===== src/rtl/restoring_div_ctrl.sv =====
// Sequencer for an 8-bit unsigned restoring divider that produces one quotient
// bit per cycle through a single shared eight_bit_suber.

module eight_bit_suber (
  input  logic [7:0] a,
  input  logic [7:0] b,
  output logic [7:0] diff,
  output logic       borrow
);
  assign {borrow, diff} = {1'b0, a} - {1'b0, b};
endmodule

module restoring_div_ctrl #(
  parameter logic [7:0] ZERO_QUOT = 8'hFF,
  parameter int         NITER     = 8
) (
  input  logic       clk,
  input  logic       rst_n,
  input  logic       in_valid,
  output logic       in_ready,
  input  logic [7:0] in_dividend,
  input  logic [7:0] in_divisor,
  input  logic       flush,
  output logic       out_valid,
  input  logic       out_ready,
  output logic [7:0] out_quot,
  output logic [7:0] out_rem,
  output logic       out_dbz
);

  typedef enum logic [1:0] {
    IDLE = 2'd0,
    RUN  = 2'd1,
    DONE = 2'd2
  } state_t;

  localparam logic [2:0] LAST_ITER = 3'(NITER - 1);

  state_t     state_q, state_d;
  logic [2:0] count_q, count_d;
  logic [7:0] r_q, r_d;
  logic [7:0] q_q, q_d;
  logic [7:0] dvs_q, dvs_d;
  logic [7:0] quot_q, quot_d;
  logic [7:0] rem_q, rem_d;
  logic       dbz_q, dbz_d;
  logic       in_ready_q, in_ready_d;
  logic       out_valid_q, out_valid_d;

  logic [8:0] shifted;
  logic [7:0] trial;
  logic       borrow;
  logic       take;
  logic [7:0] r_next;
  logic [7:0] q_next;

  assign shifted = {r_q, q_q[7]};

  eight_bit_suber u_suber (
    .a      (shifted[7:0]),
    .b      (dvs_q),
    .diff   (trial),
    .borrow (borrow)
  );

  // Shifted partial remainder is 9 bits wide; a set MSB always covers the divisor.
  assign take   = shifted[8] | ~borrow;
  assign r_next = take ? trial : shifted[7:0];
  assign q_next = {q_q[6:0], take};

  always_comb begin
    state_d = state_q;
    count_d = count_q;
    r_d     = r_q;
    q_d     = q_q;
    dvs_d   = dvs_q;
    quot_d  = quot_q;
    rem_d   = rem_q;
    dbz_d   = dbz_q;
    if (flush) begin
      state_d = IDLE;
    end else begin
      case (state_q)
        IDLE: begin
          if (in_valid) begin
            dvs_d = in_divisor;
            q_d   = in_dividend;
            r_d   = 8'd0;
            if (in_divisor == 8'd0) begin
              state_d = DONE;
              quot_d  = ZERO_QUOT;
              rem_d   = in_dividend;
              dbz_d   = 1'b1;
            end else begin
              state_d = RUN;
              count_d = 3'd0;
            end
          end else begin
            state_d = IDLE;
          end
        end
        RUN: begin
          r_d     = r_next;
          q_d     = q_next;
          count_d = count_q + 3'd1;
          if (count_q == LAST_ITER) begin
            state_d = DONE;
            quot_d  = q_next;
            rem_d   = r_next;
            dbz_d   = 1'b0;
          end else begin
            state_d = RUN;
          end
        end
        DONE: begin
          if (out_ready) begin
            state_d = IDLE;
          end else begin
            state_d = DONE;
          end
        end
        default: begin
          state_d = IDLE;
        end
      endcase
    end
    in_ready_d  = (state_d == IDLE);
    out_valid_d = (state_d == DONE);
  end

  always_ff @(posedge clk or negedge rst_n) begin
    if (!rst_n) begin
      state_q     <= IDLE;
      count_q     <= 3'd0;
      r_q         <= 8'd0;
      q_q         <= 8'd0;
      dvs_q       <= 8'd0;
      quot_q      <= 8'd0;
      rem_q       <= 8'd0;
      dbz_q       <= 1'b0;
      in_ready_q  <= 1'b1;
      out_valid_q <= 1'b0;
    end else begin
      state_q     <= state_d;
      count_q     <= count_d;
      r_q         <= r_d;
      q_q         <= q_d;
      dvs_q       <= dvs_d;
      quot_q      <= quot_d;
      rem_q       <= rem_d;
      dbz_q       <= dbz_d;
      in_ready_q  <= in_ready_d;
      out_valid_q <= out_valid_d;
    end
  end

  assign in_ready  = in_ready_q;
  assign out_valid = out_valid_q;
  assign out_quot  = quot_q;
  assign out_rem   = rem_q;
  assign out_dbz   = dbz_q;

endmodule


===== config.mk =====
export PLATFORM = asap7
export DESIGN_NAME = restoring_div_ctrl
export DESIGN_NICKNAME = d
export VERILOG_FILES = /design/src/rtl/restoring_div_ctrl.sv
export SDC_FILE = /design/constraint.sdc
export NUM_CORES = 1
export LEC_CHECK = 0
export BUFFER_PORTS_ARGS = -buffer_cell BUFx2_ASAP7_75t_R
export CAP_MARGIN = 10
export CORE_AREA = 0.5 0.5 10.2 10.4
export CORNER = TC
export DETAILED_ROUTE_END_ITERATION = 10
export DIE_AREA = 0 0 10.7 10.9
export PLACE_DENSITY_LB_ADDON = 0.05
export SKIP_LAST_GASP = 1
export SYNTH_ARGS = -nofsm -noshare
export SYNTH_HDL_FRONTEND = slang
export SYNTH_HIERARCHICAL = 1
export SYNTH_MINIMUM_KEEP_SIZE = 0
export SYNTH_SLANG_ARGS = --single-unit

===== constraint.sdc =====
# times in ps, capacitances in fF
create_clock -name clk -period 570 [get_ports clk]
set_input_delay 57 -clock clk [delete_from_list [all_inputs] [get_ports clk]]
set_output_delay 57 -clock clk [all_outputs]
set_load 10 [all_outputs]

After elaboration in Yosys (flattened, before gate mapping)
Index checks and enable logic that the tools add are counted.
{"block": "op_classes", "add_sub_neg": 2, "n_eq_ne": 8, "muxes": 26, "n_bitwise": 3, "reduce_logical": 8}
{"op": "two-way mux 8 bit", "count": 9}
{"op": "one-hot mux 8 bit (2 select lines)", "count": 4}
{"op": "two-way mux 2 bit", "count": 5}
{"op": "subtractor 8 x 8 -> 9 bit", "count": 1}
{"op": "logical NOT 8 bit", "count": 1}
{"op": "!= test 2 bit, second input constant", "count": 4}
{"op": "two-way mux 3 bit", "count": 2}
{"op": "one-hot mux 2 bit (3 select lines)", "count": 1}
{"op": "one-hot mux 3 bit (2 select lines)", "count": 1}
{"op": "AND reduction 3 bit", "count": 2}
{"op": "AND reduction 5 bit", "count": 1}
{"op": "equality test 2 bit, second input constant", "count": 2}
{"op": "logical NOT 2 bit", "count": 2}
{"op": "AND reduction 4 bit", "count": 1}
{"op": "adder 3 x 1 -> 3 bit, second input constant", "count": 1}
{"op": "equality test 3 bit, second input constant", "count": 1}
{"op": "two-way mux 1 bit", "count": 3}
{"op": "equality test 2 x 1 -> 1 bit, second input constant", "count": 1}
{"op": "inverter 1 bit", "count": 2}
{"op": "one-hot mux 1 bit (2 select lines)", "count": 1}
{"op": "nonzero test 2 bit", "count": 1}
{"op": "OR 1 bit", "count": 1}
{"block": "word_totals", "reg_bits": 48, "input_bits": 21, "out_inout_bits": 19, "word_cells": 57}

Depth between registers and ports, before layout
Gate-level depths: netlist (run 1).
{"block": "logic_depth", "ltp_word": 6, "depth_mapped": 13, "mapped_depth_nobuf": 12}

Hierarchy
Netlist (run 1), hierarchy kept.
{"mod": "restoring_div_ctrl", "instances": 1, "cells_per_inst": 265, "area_per_inst_um2": 39.570, "seq_area_each_um2": 17.817}
{"mod": "eight_bit_suber", "instances": 1, "cells_per_inst": 53, "area_per_inst_um2": 6.153, "seq_area_each_um2": 0.000}

Least setup slack after synthesis (run 1)
No wires, ideal clock.
{"block": "synth_path", "path_kind": "reg-to-reg", "start": "register q_q[7]", "end": "register rem_q[6] (netlist: out_rem[6])", "setup_ps": 19.4, "arrival_ps": 400.5, "required_time_ps": 550.6, "setup_slack_ps": 150.1, "path_stages_with_launch": 14, "path_buffers": 1, "synth_period_minus_slack_ps": 419.9, "path_cell_list": "DFFASRHQNx1 INVx1 INVx1 AND2x2 FAx1 MAJx2 MAJx2 AO21x1 AOI21x1 NAND2x1 BUFx2 AND2x2 OA21x2 OA31x2"}
{"block": "synth_between", "elab_chain_cells": 6}
{"item": "start, declared", "line_no": "42", "text": "logic [7:0] q_q, q_d;"}
{"item": "start signal, assigned", "line_no": "147", "text": "q_q <= q_d;"}
{"item": "subtractor 8 x 8 -> 9 bit", "line_no": "10", "text": "assign {borrow, diff} = {1'b0, a} - {1'b0, b};"}
{"item": "net borrow", "line_no": "52", "text": "logic borrow;"}
{"item": "inverter 1 bit", "line_no": "67", "text": "assign take = shifted[8] | ~borrow;"}
{"item": "OR 1 bit", "line_no": "67"}
{"item": "two-way mux 8 bit", "line_no": "68", "text": "assign r_next = take ? trial : shifted[7:0];"}
{"item": "two-way mux 8 bit", "line_no": "106", "text": "if (count_q == LAST_ITER) begin"}
{"item": "one-hot mux 8 bit (2 select lines)", "line_no": "83", "text": "case (state_q)"}
{"item": "end signal, assigned", "line_no": "150", "text": "rem_q <= rem_d;"}
{"item": "end, declared", "line_no": "45", "text": "logic [7:0] rem_q, rem_d;"}
The timed path passes the listed nets, and every way through them passes these cells. The select of a mux whose other input is x is not followed.
A chain may end at the register's enable or synchronous reset.

Worst setup path in the final report (run 1)
{"block": "layout_path", "start": "register q_q[7]", "end": "register rem_q[2] (netlist: out_rem[2])"}
Same word-level chain as after synthesis.

==> reports/metrics.csv, run 1 <==
stage,metric,value,unit
floorplan,initial_utilization,48.9,%
worst_hold_path,hold_critical_path_depth,2,
placement,globalplace.congestion,0.550,
synthesis,synth.ff_latch_count,47,
synthesis,area_of_the_mapped_netlist,45.7,um2
floorplan,std_cell_rows,36,
sta,timing_worst_slew_pin_value,217,ps
critical_path,worstReg2RegStart,q_q[7]$_DFFE_PN0P_,
synthesis,postSynth.topFlopCell,DFFASRHQNx1,
floorplan,ios,40,
synthesis,synth.top_cell.area_share,39.0,%
sta,timing.final.hold_violations,0,
final_layout,antennaDiodeCount,0,
sta,maxClockFrequency,2210,MHz
outcome,outcome,"complete, no violations",
critical_path,crit_path_cell_trace,INVx1 > INVx1 > AND2x2 > FAx1 > MAJx2 > MAJx2 > AO21x1 > AOI21x1 > NAND2x1 > AND2x2 > OA21x2 > OA31x2,
sta,slew_viol_final,0,
sta,finalSetupViolations,0,
power,ir_worst_vdd,2810,uV
clock_tree,clock-sinks,47,
placement,place_ws,122,ps
drt,drt_first_iter_violations,26,
synthesis,synth.avg_cell_area,0.144,um2
final_layout,final_common_cell,INVx1,
sta,holdWs,13.1,ps
critical_path,worst_path_dominant_cell_family,simple AND/OR/NAND/NOR gates,
final_layout,layout-area-overhead-vs-synth,13.7,%
sta,fin_setup_tns,0,ps
clock_tree,clk_pin_slew,43,ps
critical_path,reg2regPathDepth,12,
critical_path,startpoint_type,register,
final_layout,fill_cells,524,
power,clkPwrFrac,11.9,%
critical_path,worstSetupPathType,register to register,
power,p_seq_share,32.4,%
clock_tree,clk_latency,57,ps
clock_tree,cts_tree,built,
critical_path,critical_path.endpoint_type,register,
floorplan,die_width,10.7,um
drt,detail_route.drc_violations,0,
synthesis,yosys.cell_types.count,42,
final_layout,top_library_cells_by_usage_in_the_layout_fill_and_taps_aside,"INVx1 (54), DFFASRHQNx1 (47), TIEHIx1 (47), BUFx2 (46), AND2x2 (30)",
sta,fin_crit_sh,79.5,%
synthesis,syn-instance-count,318,
clock_tree,htree_levels,2,
drt,route.antenna.remaining_nets,0,
clock_tree,inserted_clock_buffers,5,
critical_path,crit_path_max_fanout,17,
critical_path,cp.required,611,ps
drt,wl_per_cell,1.82,um
final_layout,drive_above_1_share,36.4,%
global_route,via_count_of_the_first_global_routing_pass,2771,
global_route,grt_first_pass_wirelength,1340,um
sta,setup_ws,117,ps
floorplan,fp.dieArea,117,um2
clock_tree,cts_hold_buffers,0,
placement,hpwl,612,um
critical_path,crit_buf_inv,2,
clock_tree,postCtsSetupRepairBufs,0,
clock_tree,postCtsResizedCells,0,
drt,routed_wl,850,um
synthesis,async_reset_ff_share,100,%
final_layout,final_util,55.7,%
synthesis,yosysSeqAreaShare,39.0,%
power,cell_internal_pwr,240,uW
critical_path,worst_reg2reg_endpoint,out_rem[2]$_DFFE_PN0P_,
global_route,grt_use_total,9.18,%
critical_path,highest_cell_delay_on_the_worst_timing_path,78,ps
drt,detailroute.via_count,3122,
power,power.static_leakage,35.1,nW
power,p_comb_share,55.7,%
critical_path,cpMaxStageDelayCell,DFFASRHQNx1,
placement,input_output_buffers,39,
sta,period_needed,453,ps
power,total_switching_power,190,uW
sta,grt_setup_unrepaired,no,
final_layout,fin_nets,417,
global_route,overflow_after_grt,0,
critical_path,ff2ff_setup_slack,117,ps
power,power.density_cell_area,8290,nW/um2
clock_tree,root_buffer,BUFx2,
synthesis,yosys_warnings,33,
sta,worst_slew_margin_rel,32.3,%
flow_run,cap_violations,0,
floorplan,core-area,93.4,um2
global_route,maximum_number_of_pins_on_one_net_before_global_route_repair,48,
worst_hold_path,hold_path_end,dvs_q[3]$_DFFE_PN0P_,
floorplan,floorplan.die.height,10.9,um
worst_hold_path,hold_path.startpoint,in_divisor[3],
worst_hold_path,min_path_type,primary input to register,
clock_tree,maximum_clock_insertion_buffer_count,2,
drt,firstDrtPassIters,3,
drt,routed_via_density,6.67,
synthesis,yosys.area.top_type,DFFASRHQNx1,
power,netSwitchingFraction,44.2,%
critical_path,worst_ep_arrival_time,494,ps
sta,skew,5.90,ps
synthesis,netlist_top_cells_area,"DFFASRHQNx1 (39%), AND2x2 (5.7%), AOI21x1 (5.4%)",
final cells by class:
cell class              count  area [um2]  share of cell area [%]
tie cells                  47        2.06                    3.95
flip-flops and latches     47        17.8                    34.3
multi-input cells         198        23.9                    46.0
repair buffers             40        2.93                    5.63
clock buffers               8       0.714                    1.37
well taps                  72        2.10                    4.04
inverters                  56        2.48                    4.77
power groups by stage:
stage	registers, mW	logic (mW)	clock network [mW]
CTS	0.140	0.241	0.0524
global route	0.141	0.250	0.0546
finish	0.140	0.240	0.0514
detailed placement	0.143	0.241	0
floorplan	0.139	0.214	0
global placement	0.143	0.240	0
sequential cells by signal, indices dropped and copies added (netlist names), 3 cells and up:
name	cells
dvs_q	8
out_quot	8
out_rem	8
r_q	8
count_q	3
q_q	8
cell families after synthesis:
logic type | Yosys count | share of synthesized area (%)
AOI/OAI and AO/OA | 101 | 28.6
xor gates and xnor gates | 13 | 4.69
adders and majority gates | 5 | 1.59
buffers and inverters | 72 | 8.64
DFF | 47 | 39.0
other | 1 | 0.0957
and+or+nand+nor | 79 | 17.4
through the flow:
stage                     power (mW)  cells  area, um2
after floorplan                0.354    364       47.7
after global placement         0.383    460       51.3
after detailed placement       0.384    460       51.3
after global routing           0.446    468       52.0
after CTS                      0.434    468       52.0
final                          0.431    468       52.0
worst max path at each step:
stage	startpoint	end	cells past startpoint
after floorplan	q_q[7]$_DFFE_PN0P_	out_rem[6]$_DFFE_PN0P_	13
after global placement	q_q[7]$_DFFE_PN0P_	out_rem[2]$_DFFE_PN0P_	12
after detailed placement	q_q[7]$_DFFE_PN0P_	out_rem[3]$_DFFE_PN0P_	12
after CTS	q_q[7]$_DFFE_PN0P_	out_rem[6]$_DFFE_PN0P_	12
after global routing	q_q[7]$_DFFE_PN0P_	out_rem[6]$_DFFE_PN0P_	12
final	q_q[7]$_DFFE_PN0P_	out_rem[2]$_DFFE_PN0P_	12
cell usage after synthesis, types with 3 or more instances:
| cell type | number |
|---|---|
| OR3x1 | 3 |
| OA31x2 | 8 |
| XOR2x2 | 5 |
| AND2x2 | 30 |
| AOI21x1 | 21 |
| AO21x1 | 24 |
| OAI21x1 | 7 |
| OAI22x1 | 3 |
| AND5x1 | 6 |
| MAJx2 | 4 |
| DFFASRHQNx1 | 47 |
| XNOR2x1 | 4 |
| NAND2x1 | 5 |
| AND3x1 | 4 |
| OA21x2 | 11 |
| BUFx2 | 5 |
| BUFx3 | 8 |
| OA211x2 | 13 |
| INVx1 | 54 |
| NOR2x1 | 19 |
| XNOR2x2 | 4 |
| AO31x2 | 8 |
layer usage:
metal,GRT usage [%],routed length [um],part of all wire [%],up-vias
M6,0,0,0,0
M2,22.4,343,40,1781
M3,18.3,429,50,148
M1,-,-,-,1164
M4,2.06,57,6.7,29
M7,0,0,0,-
M5,2.19,18,2.1,0
(Power assumes the default switching activity.)
==> run 2, diff against run 1 <==
==> constraint.sdc (replaced) <==
# times in ps, capacitances in fF
create_clock -name clk -period 400 [get_ports clk]
set_input_delay 40 -clock clk [delete_from_list [all_inputs] [get_ports clk]]
set_output_delay 40 -clock clk [all_outputs]
set_load 10 [all_outputs]
==> run 2 against run 1 <==
Effect of this change: register-to-register slack got worse by 120 ps; critical path depth rose by 1; critical path type unchanged; largest cell class unchanged; utilization rose by 2.8 points.
==> reports/metrics.csv, run 2 (synthesized netlist as in run 1, its figures left out) <==
stage,metric,value,unit
final_layout,top_library_cells_by_usage_in_the_layout_fill_and_taps_aside,"BUFx2 (55), INVx1 (54), DFFASRHQNx1 (47), TIEHIx1 (47), AND2x2 (29)",
critical_path,worst_reg2reg_endpoint,out_rem[6]$_DFFE_PN0P_,
drt,route.antenna.remaining_nets,0,
critical_path,worst_ep_arrival_time,443,ps
global_route,via_count_of_the_first_global_routing_pass,2998,
clock_tree,inserted_clock_buffers,5,
critical_path,worstReg2RegStart,q_q[7]$_DFFE_PN0P_,
critical_path,reg2regPathDepth,13,
critical_path,critical_path.endpoint_type,register,
global_route,grt_use_total,9.67,%
sta,finalSetupViolations,0,
final_layout,drive_above_1_share,41.2,%
clock_tree,clock-sinks,47,
placement,input_output_buffers,39,
drt,drt_first_iter_violations,44,
placement,hpwl,624,um
floorplan,fp.dieArea,117,um2
sta,timing_worst_slew_pin_value,156,ps
outcome,outcome,"complete, no violations",
clock_tree,clk_pin_slew,42,ps
critical_path,worstSetupPathType,register to register,
floorplan,initial_utilization,48.9,%
placement,place_ws,0.648,ps
critical_path,cp.required,443,ps
final_layout,layout-area-overhead-vs-synth,19.5,%
floorplan,die_width,10.7,um
sta,skew,6.47,ps
global_route,maximum_number_of_pins_on_one_net_before_global_route_repair,38,
floorplan,core-area,93.4,um2
power,power.static_leakage,38.6,nW
clock_tree,clk_latency,58,ps
sta,slew_viol_final,0,
final_layout,final_common_cell,BUFx2,
placement,placedCellCount,468,
floorplan,std_cell_rows,36,
drt,firstDrtPassIters,3,
power,ir_worst_vdd,3680,uV
critical_path,critPathCapture,out_rem[6]$_DFFE_PN0P_,
power,total_power,648,uW
final_layout,antennaDiodeCount,0,
drt,routed_via_density,6.47,
sta,setup_ws,0.683,ps
sta,grt_setup_unrepaired,yes,
clock_tree,root_buffer,BUFx2,
clock_tree,maximum_clock_insertion_buffer_count,2,
placement,globalplace.congestion,0.553,
critical_path,crit_path_max_fanout,5,
global_route,grt_first_pass_wirelength,1430,um
sta,period_needed,399,ps
flow_run,cap_violations,0,
sta,worst_slew_margin_rel,51.1,%
drt,wl_per_cell,1.77,um
final_layout,area_of_all_placed_cells_without_fillers,54.7,um2
worst_hold_path,min_path_type,primary input to asynchronous set/reset pin,
placement,placement.cell_area,52.1,um2
final_layout,post_layout_nonfiller_instances,497,
floorplan,floorplan.die.height,10.9,um
critical_path,ff2ff_setup_slack,0.7,ps
floorplan,ios,40,
drt,detail_route.drc_violations,0,
sta,maxClockFrequency,2500,MHz
power,power.density_cell_area,11900,nW/um2
critical_path,setup.worst_path.start,q_q[7]$_DFFE_PN0P_,
sta,timing.final.hold_violations,0,
clock_tree,cts_tree,built,
global_route,overflow_after_grt,0,
sta,fin_crit_sh,99.8,%
clock_tree,htree_levels,2,
drt,routed_wl,879,um
final_layout,fin_nets,446,
critical_path,startpoint_type,register,
drt,detailroute.via_count,3214,
## run 2: changes by cell type in the layout (fill, tap and decap cells not counted)
cell	change
AO21x1	-1
AND2x2	-1
INVx4	+1
BUFx3	+17
BUFx2	+9
NAND2x1	-1
AND2x4	+1
NAND2x2	+3
AO21x2	+1
## run 2: what timing repair did
action / CTS / global route
cloned: 1 / 1
pin swaps: 2 / 14
endpoints found under the hold margin: 18 / 0
hold buffers: 10 / 0
setup buffers: 3 / 6
resized for setup: 1 / 3
endpoints found under the setup margin: 10 / 17
## run 2: final cells by class
type,count,area (um2)
well taps,72,2.10
tie cells,47,2.06
flip-flops and latches,47,17.8
inverters,56,2.48
fillers,529,38.8
clock buffers,7,0.642
clock inverters,1,0.0875
repair buffers,67,5.15
multi-input cells,200,24.3
## run 2: per-layer routing
metal  routed length [um]  vias up  share of wire, %  GRT usage (%)
M6                      0        0                 0              0
M1                      -     1224                 -              -
M2                    338     1832                38           22.5
M7                      0        -                 0              0
M3                    468      134                53           20.6
M5                     12        0               1.4           1.66
M4                     60       24               6.8           2.09
## run 2: through the flow
stage	util, %	TNS, ps	hold WS, ps
CTS	57.7	-2.43	7.86
finish	58.5	0	7.76
floorplan	-	0	13.3
global placement	55.7	0	44.1
detailed placement	55.7	0	44.3
global route	58.5	-110	6.56
## run 2: how the worst min path moves through the flow
stage | startpoint | to | depth (start not counted)
2_1_floorplan | rst_n | in_ready$_DFF_PN1_ | 0
3_3_place_gp | rst_n | dvs_q[0]$_DFFE_PN0P_ | 1
3_5_place_dp | rst_n | dvs_q[2]$_DFFE_PN0P_ | 1
4_1_cts | rst_n | dvs_q[2]$_DFFE_PN0P_ | 3
5_1_grt | rst_n | dvs_q[2]$_DFFE_PN0P_ | 3
6_report | rst_n | dvs_q[2]$_DFFE_PN0P_ | 3
## run 2: critical path, cell delays in order, from the launching register on
cell and delay [ps]:
DFFASRHQNx1 67, INVx1 15, INVx1 14, AND2x2 24, FAx1 25, MAJx2 38
MAJx2 27, AO21x2 26, AOI21x1 37, NAND2x2 27, BUFx3 26, NOR2x1 9
OA21x2 24, OA31x2 27
## run 2: where the power goes
part	total (mW)	internal [mW]	switching, mW
sequential	0.198	0.169	0.0293
clock	0.0729	0.0269	0.0460
combinational	0.377	0.169	0.208
total	0.648	0.365	0.283
==> run 3, diff against run 2 <==
--- a/config.mk
+++ b/config.mk
@@ -5,12 +5,13 @@
 export SDC_FILE = /design/constraint.sdc
 export NUM_CORES = 1
 export LEC_CHECK = 0
+export ABC_AREA = 1
 export BUFFER_PORTS_ARGS = -buffer_cell BUFx2_ASAP7_75t_R
 export CAP_MARGIN = 10
-export CORE_AREA = 0.5 0.5 10.2 10.4
+export CORE_AREA = 0.5 0.5 10.3 10.5
 export CORNER = TC
 export DETAILED_ROUTE_END_ITERATION = 10
-export DIE_AREA = 0 0 10.7 10.9
+export DIE_AREA = 0 0 10.8 11
 export PLACE_DENSITY_LB_ADDON = 0.05
 export SKIP_LAST_GASP = 1
 export SYNTH_ARGS = -nofsm -noshare
==> run 3 against run 2 <==
Effect of this change: non-clock buffer count shrank 9; combinational power grew 20%; fmax grew 8.7%; setup slack improved by 32 ps; clock power shrank 0.5%; global-route usage is 0.93 points lower; critical path depth increased by 1; total power grew 12%; clock skew up 0.97 ps.
==> reports/metrics.csv, run 3 <==
stage,metric,value,unit
synthesis,yosys.cell_types.count,27,
clock_tree,cts_tree,built,
sta,fin_crit_sh,91.8,%
critical_path,critical_path.endpoint_type,register,
placement,input_output_buffers,39,
placement,globalplace.congestion,0.524,
final_layout,layout-area-overhead-vs-synth,17.2,%
final_layout,post_layout_nonfiller_instances,541,
drt,drt_first_iter_violations,80,
synthesis,synth.avg_cell_area,0.127,um2
power,clkPwrFrac,9.9,%
global_route,groute.layer.m4.usage,1.90,%
synthesis,netlist_top_cells_area,"DFFASRHQNx1 (38%), OAI21x1 (13%), NOR2x1 (7.6%)",
sta,slew_viol_final,0,
final_layout,final_common_cell,INVx1,
drt,routed_wl,787,um
global_route,grt.m2_usage,20.5,%
critical_path,cp.required,446,ps
synthesis,postSynth.topFlopCell,DFFASRHQNx1,
critical_path,crit_path_max_fanout,9,
sta,finalSetupViolations,0,
outcome,outcome,"complete, no violations",
drt,wl_per_cell,1.45,um
final_layout,drive_above_1_share,24.5,%
power,power.density_cell_area,13300,nW/um2
power,p_comb_share,62.0,%
global_route,grt_first_pass_wirelength,1340,um
worst_hold_path,min_path_type,primary input to register,
drt,firstDrtPassIters,3,
power,power.static_leakage,32.7,nW
critical_path,worst_ep_arrival_time,414,ps
floorplan,initial_utilization,49.6,%
clock_tree,clock-sinks,47,
drt,m3WireLength,420,um
drt,routed_via_density,5.78,
drt,detailroute.via_count,3128,
critical_path,crit_path_cell_trace,INVx1 > NOR2x2 > FAx1 > INVx1 > NOR3x1 > INVx1 > NAND2x1 > AOI21x1 > NAND2x1 > BUFx3 > NAND2x1 > OAI21x1 > AO21x1 > AND2x2,
final_layout,antennaDiodeCount,0,
floorplan,floorplan.die.height,11,um
sta,worst_slew_margin_rel,52.9,%
synthesis,yosys-top-cells-count,"INVx1 (68), OAI21x1 (53), DFFASRHQNx1 (47)",
clock_tree,clk_latency,61,ps
clock_tree,clk_pin_slew,52,ps
synthesis,synthMostInstantiatedCell,INVx1,
synthesis,synth.top_cell.area_share,38.0,%
clock_tree,maximum_clock_insertion_buffer_count,2,
final_layout,final_util,58.2,%
placement,placedCellCount,520,
sta,timing_worst_slew_pin_value,151,ps
floorplan,core-area,94.5,um2
drt,route.layer.m2.wl,309,um
power,cell_internal_pwr,355,uW
final_layout,fin_nets,490,
final_layout,fill_cells,560,
sta,timing.final.hold_violations,0,
flow_run,cap_violations,0,
placement,hpwl,605,um
drt,wl_m4,40,um
global_route,grt_use_m3,18.4,%
synthesis,yosys_warnings,33,
global_route,maximum_number_of_pins_on_one_net_before_global_route_repair,32,
sta,fin_setup_tns,0,ps
clock_tree,root_buffer,BUFx2,
final_layout,top_library_cells_by_usage_in_the_layout_fill_and_taps_aside,"INVx1 (68), BUFx2 (57), OAI21x1 (53), DFFASRHQNx1 (47), TIEHIx1 (47)",
sta,maxClockFrequency,2720,MHz
synthesis,yosysSeqAreaShare,38.0,%
sta,grt_setup_unrepaired,no,
global_route,overflow_after_grt,0,
floorplan,die_width,10.8,um
synthesis,area_of_the_mapped_netlist,46.9,um2
critical_path,worstSetupPathType,register to register,
floorplan,std_cell_rows,36,
power,total_switching_power,374,uW
drt,route.antenna.remaining_nets,0,
sta,period_needed,367,ps
synthesis,synth.ff_latch_count,47,
critical_path,startpoint_type,register,
critical_path,highest_cell_delay_on_the_worst_timing_path,81,ps
clock_tree,htree_levels,2,
floorplan,fp.dieArea,119,um2
synthesis,syn-instance-count,370,
floorplan,ios,40,
synthesis,yosys.area.top_type,DFFASRHQNx1,
power,ir_worst_vdd,3860,uV
clock_tree,inserted_clock_buffers,5,
global_route,via_count_of_the_first_global_routing_pass,3006,
critical_path,cpMaxStageDelayCell,DFFASRHQNx1,
global_route,grt_use_total,8.74,%
power,netSwitchingFraction,51.4,%
critical_path,ff2ff_setup_slack,33,ps
synthesis,async_reset_ff_share,100,%
global_route,globalRoute.busiestLayer,M2,
sta,skew,7.44,ps
power,p_seq_share,28.1,%
drt,detail_route.drc_violations,0,
==> run 3: worst paths after layout <==
kind	end	startpoint	cells past startpoint
worst max-delay path	r_q[3]$_DFFE_PN0P_	q_q[7]$_DFFE_PN0P_	14
worst min-delay path	state_q[0]$_DFF_PN0_	flush	3
worst max register to register	r_q[3]$_DFFE_PN0P_	q_q[7]$_DFFE_PN0P_	14
worst min register to register	out_rem[5]$_DFFE_PN0P_	out_rem[5]$_DFFE_PN0P_	3
max in group asynchronous	r_q[3]$_DFFE_PN0P_	rst_n	5
min in group asynchronous	in_ready$_DFF_PN1_	rst_n	4
==> run 3: power groups by stage <==
stage          Clock (mW)  Sequential [mW]  Combinational [mW]
6_report           0.0725            0.205               0.452
5_1_grt            0.0773            0.208               0.474
4_1_cts            0.0739            0.205               0.455
3_5_place_dp            0            0.210               0.453
3_3_place_gp            0            0.210               0.450
2_1_floorplan           0            0.206               0.398
==> run 3: cell families (layout without fill, tap and decap cells) <==
family,Yosys count,count (layout),synth area share [%]
other,1,47,0.0933
DFF,47,47,38.0
adders and majority gates,2,2,0.715
buffers and inverters,89,142,10.2
AOI/OAI and AO/OA,106,106,24.4
xor gates and xnor gates,13,13,4.48
and+or+nand+nor,112,112,22.1
==> run 3: metrics by stage <==
| step | setup WS [ps] | power (mW) | hold WS, ps | instance area [um2] |
|---|---|---|---|---|
| floorplan | 25.3 | 0.604 | 13.3 | 48.9 |
| global route | 15.7 | 0.759 | 4.38 | 55.0 |
| finish | 32.8 | 0.729 | 5.75 | 55.0 |
| detailed placement | 39.9 | 0.662 | 52.3 | 53.1 |
| global placement | 45.4 | 0.659 | 52.0 | 53.1 |
| CTS | 29.7 | 0.734 | 5.58 | 55.0 |
==> run 3: layout make-up <==
class | count | area, um2 | share of cell area [%]
inverter | 76 | 3.53 | 6.42
tap | 72 | 2.10 | 3.82
tie | 47 | 2.06 | 3.74
clock inverter | 3 | 0.554 | 1.01
sequential | 47 | 17.8 | 32.4
clock buffer | 5 | 0.365 | 0.663
multi-input combinational | 233 | 24.2 | 44.1
timing repair buffer | 58 | 4.32 | 7.85
==> run 3: layer usage <==
| metal | share of wire (%) | up-vias |
|---|---|---|
| M3 | 53 | 97 |
| M4 | 5.1 | 29 |
| M6 | 0 | 0 |
| M7 | 0 | - |
| M5 | 2.2 | 0 |
| M1 | - | 1280 |
| M2 | 39 | 1722 |
==> run 3: critical path, delay by kind of cell, from the launching register on <==
kind | cells | cell delay (ps)
AOI/OAI and AO/OA | 3 | 46
adders and majority gates | 1 | 24
buffers and inverters | 4 | 94
DFF | 1 | 81
and+or+nand+nor | 6 | 107
==> run 3: timing repair <==
action                                 in CTS  in global routing
hold buffers                               13                  0
setup endpoints to repair                   0                  0
endpoints found under the hold margin      25                  0
setup buffers                               0                  0
resized for setup                           0                  0
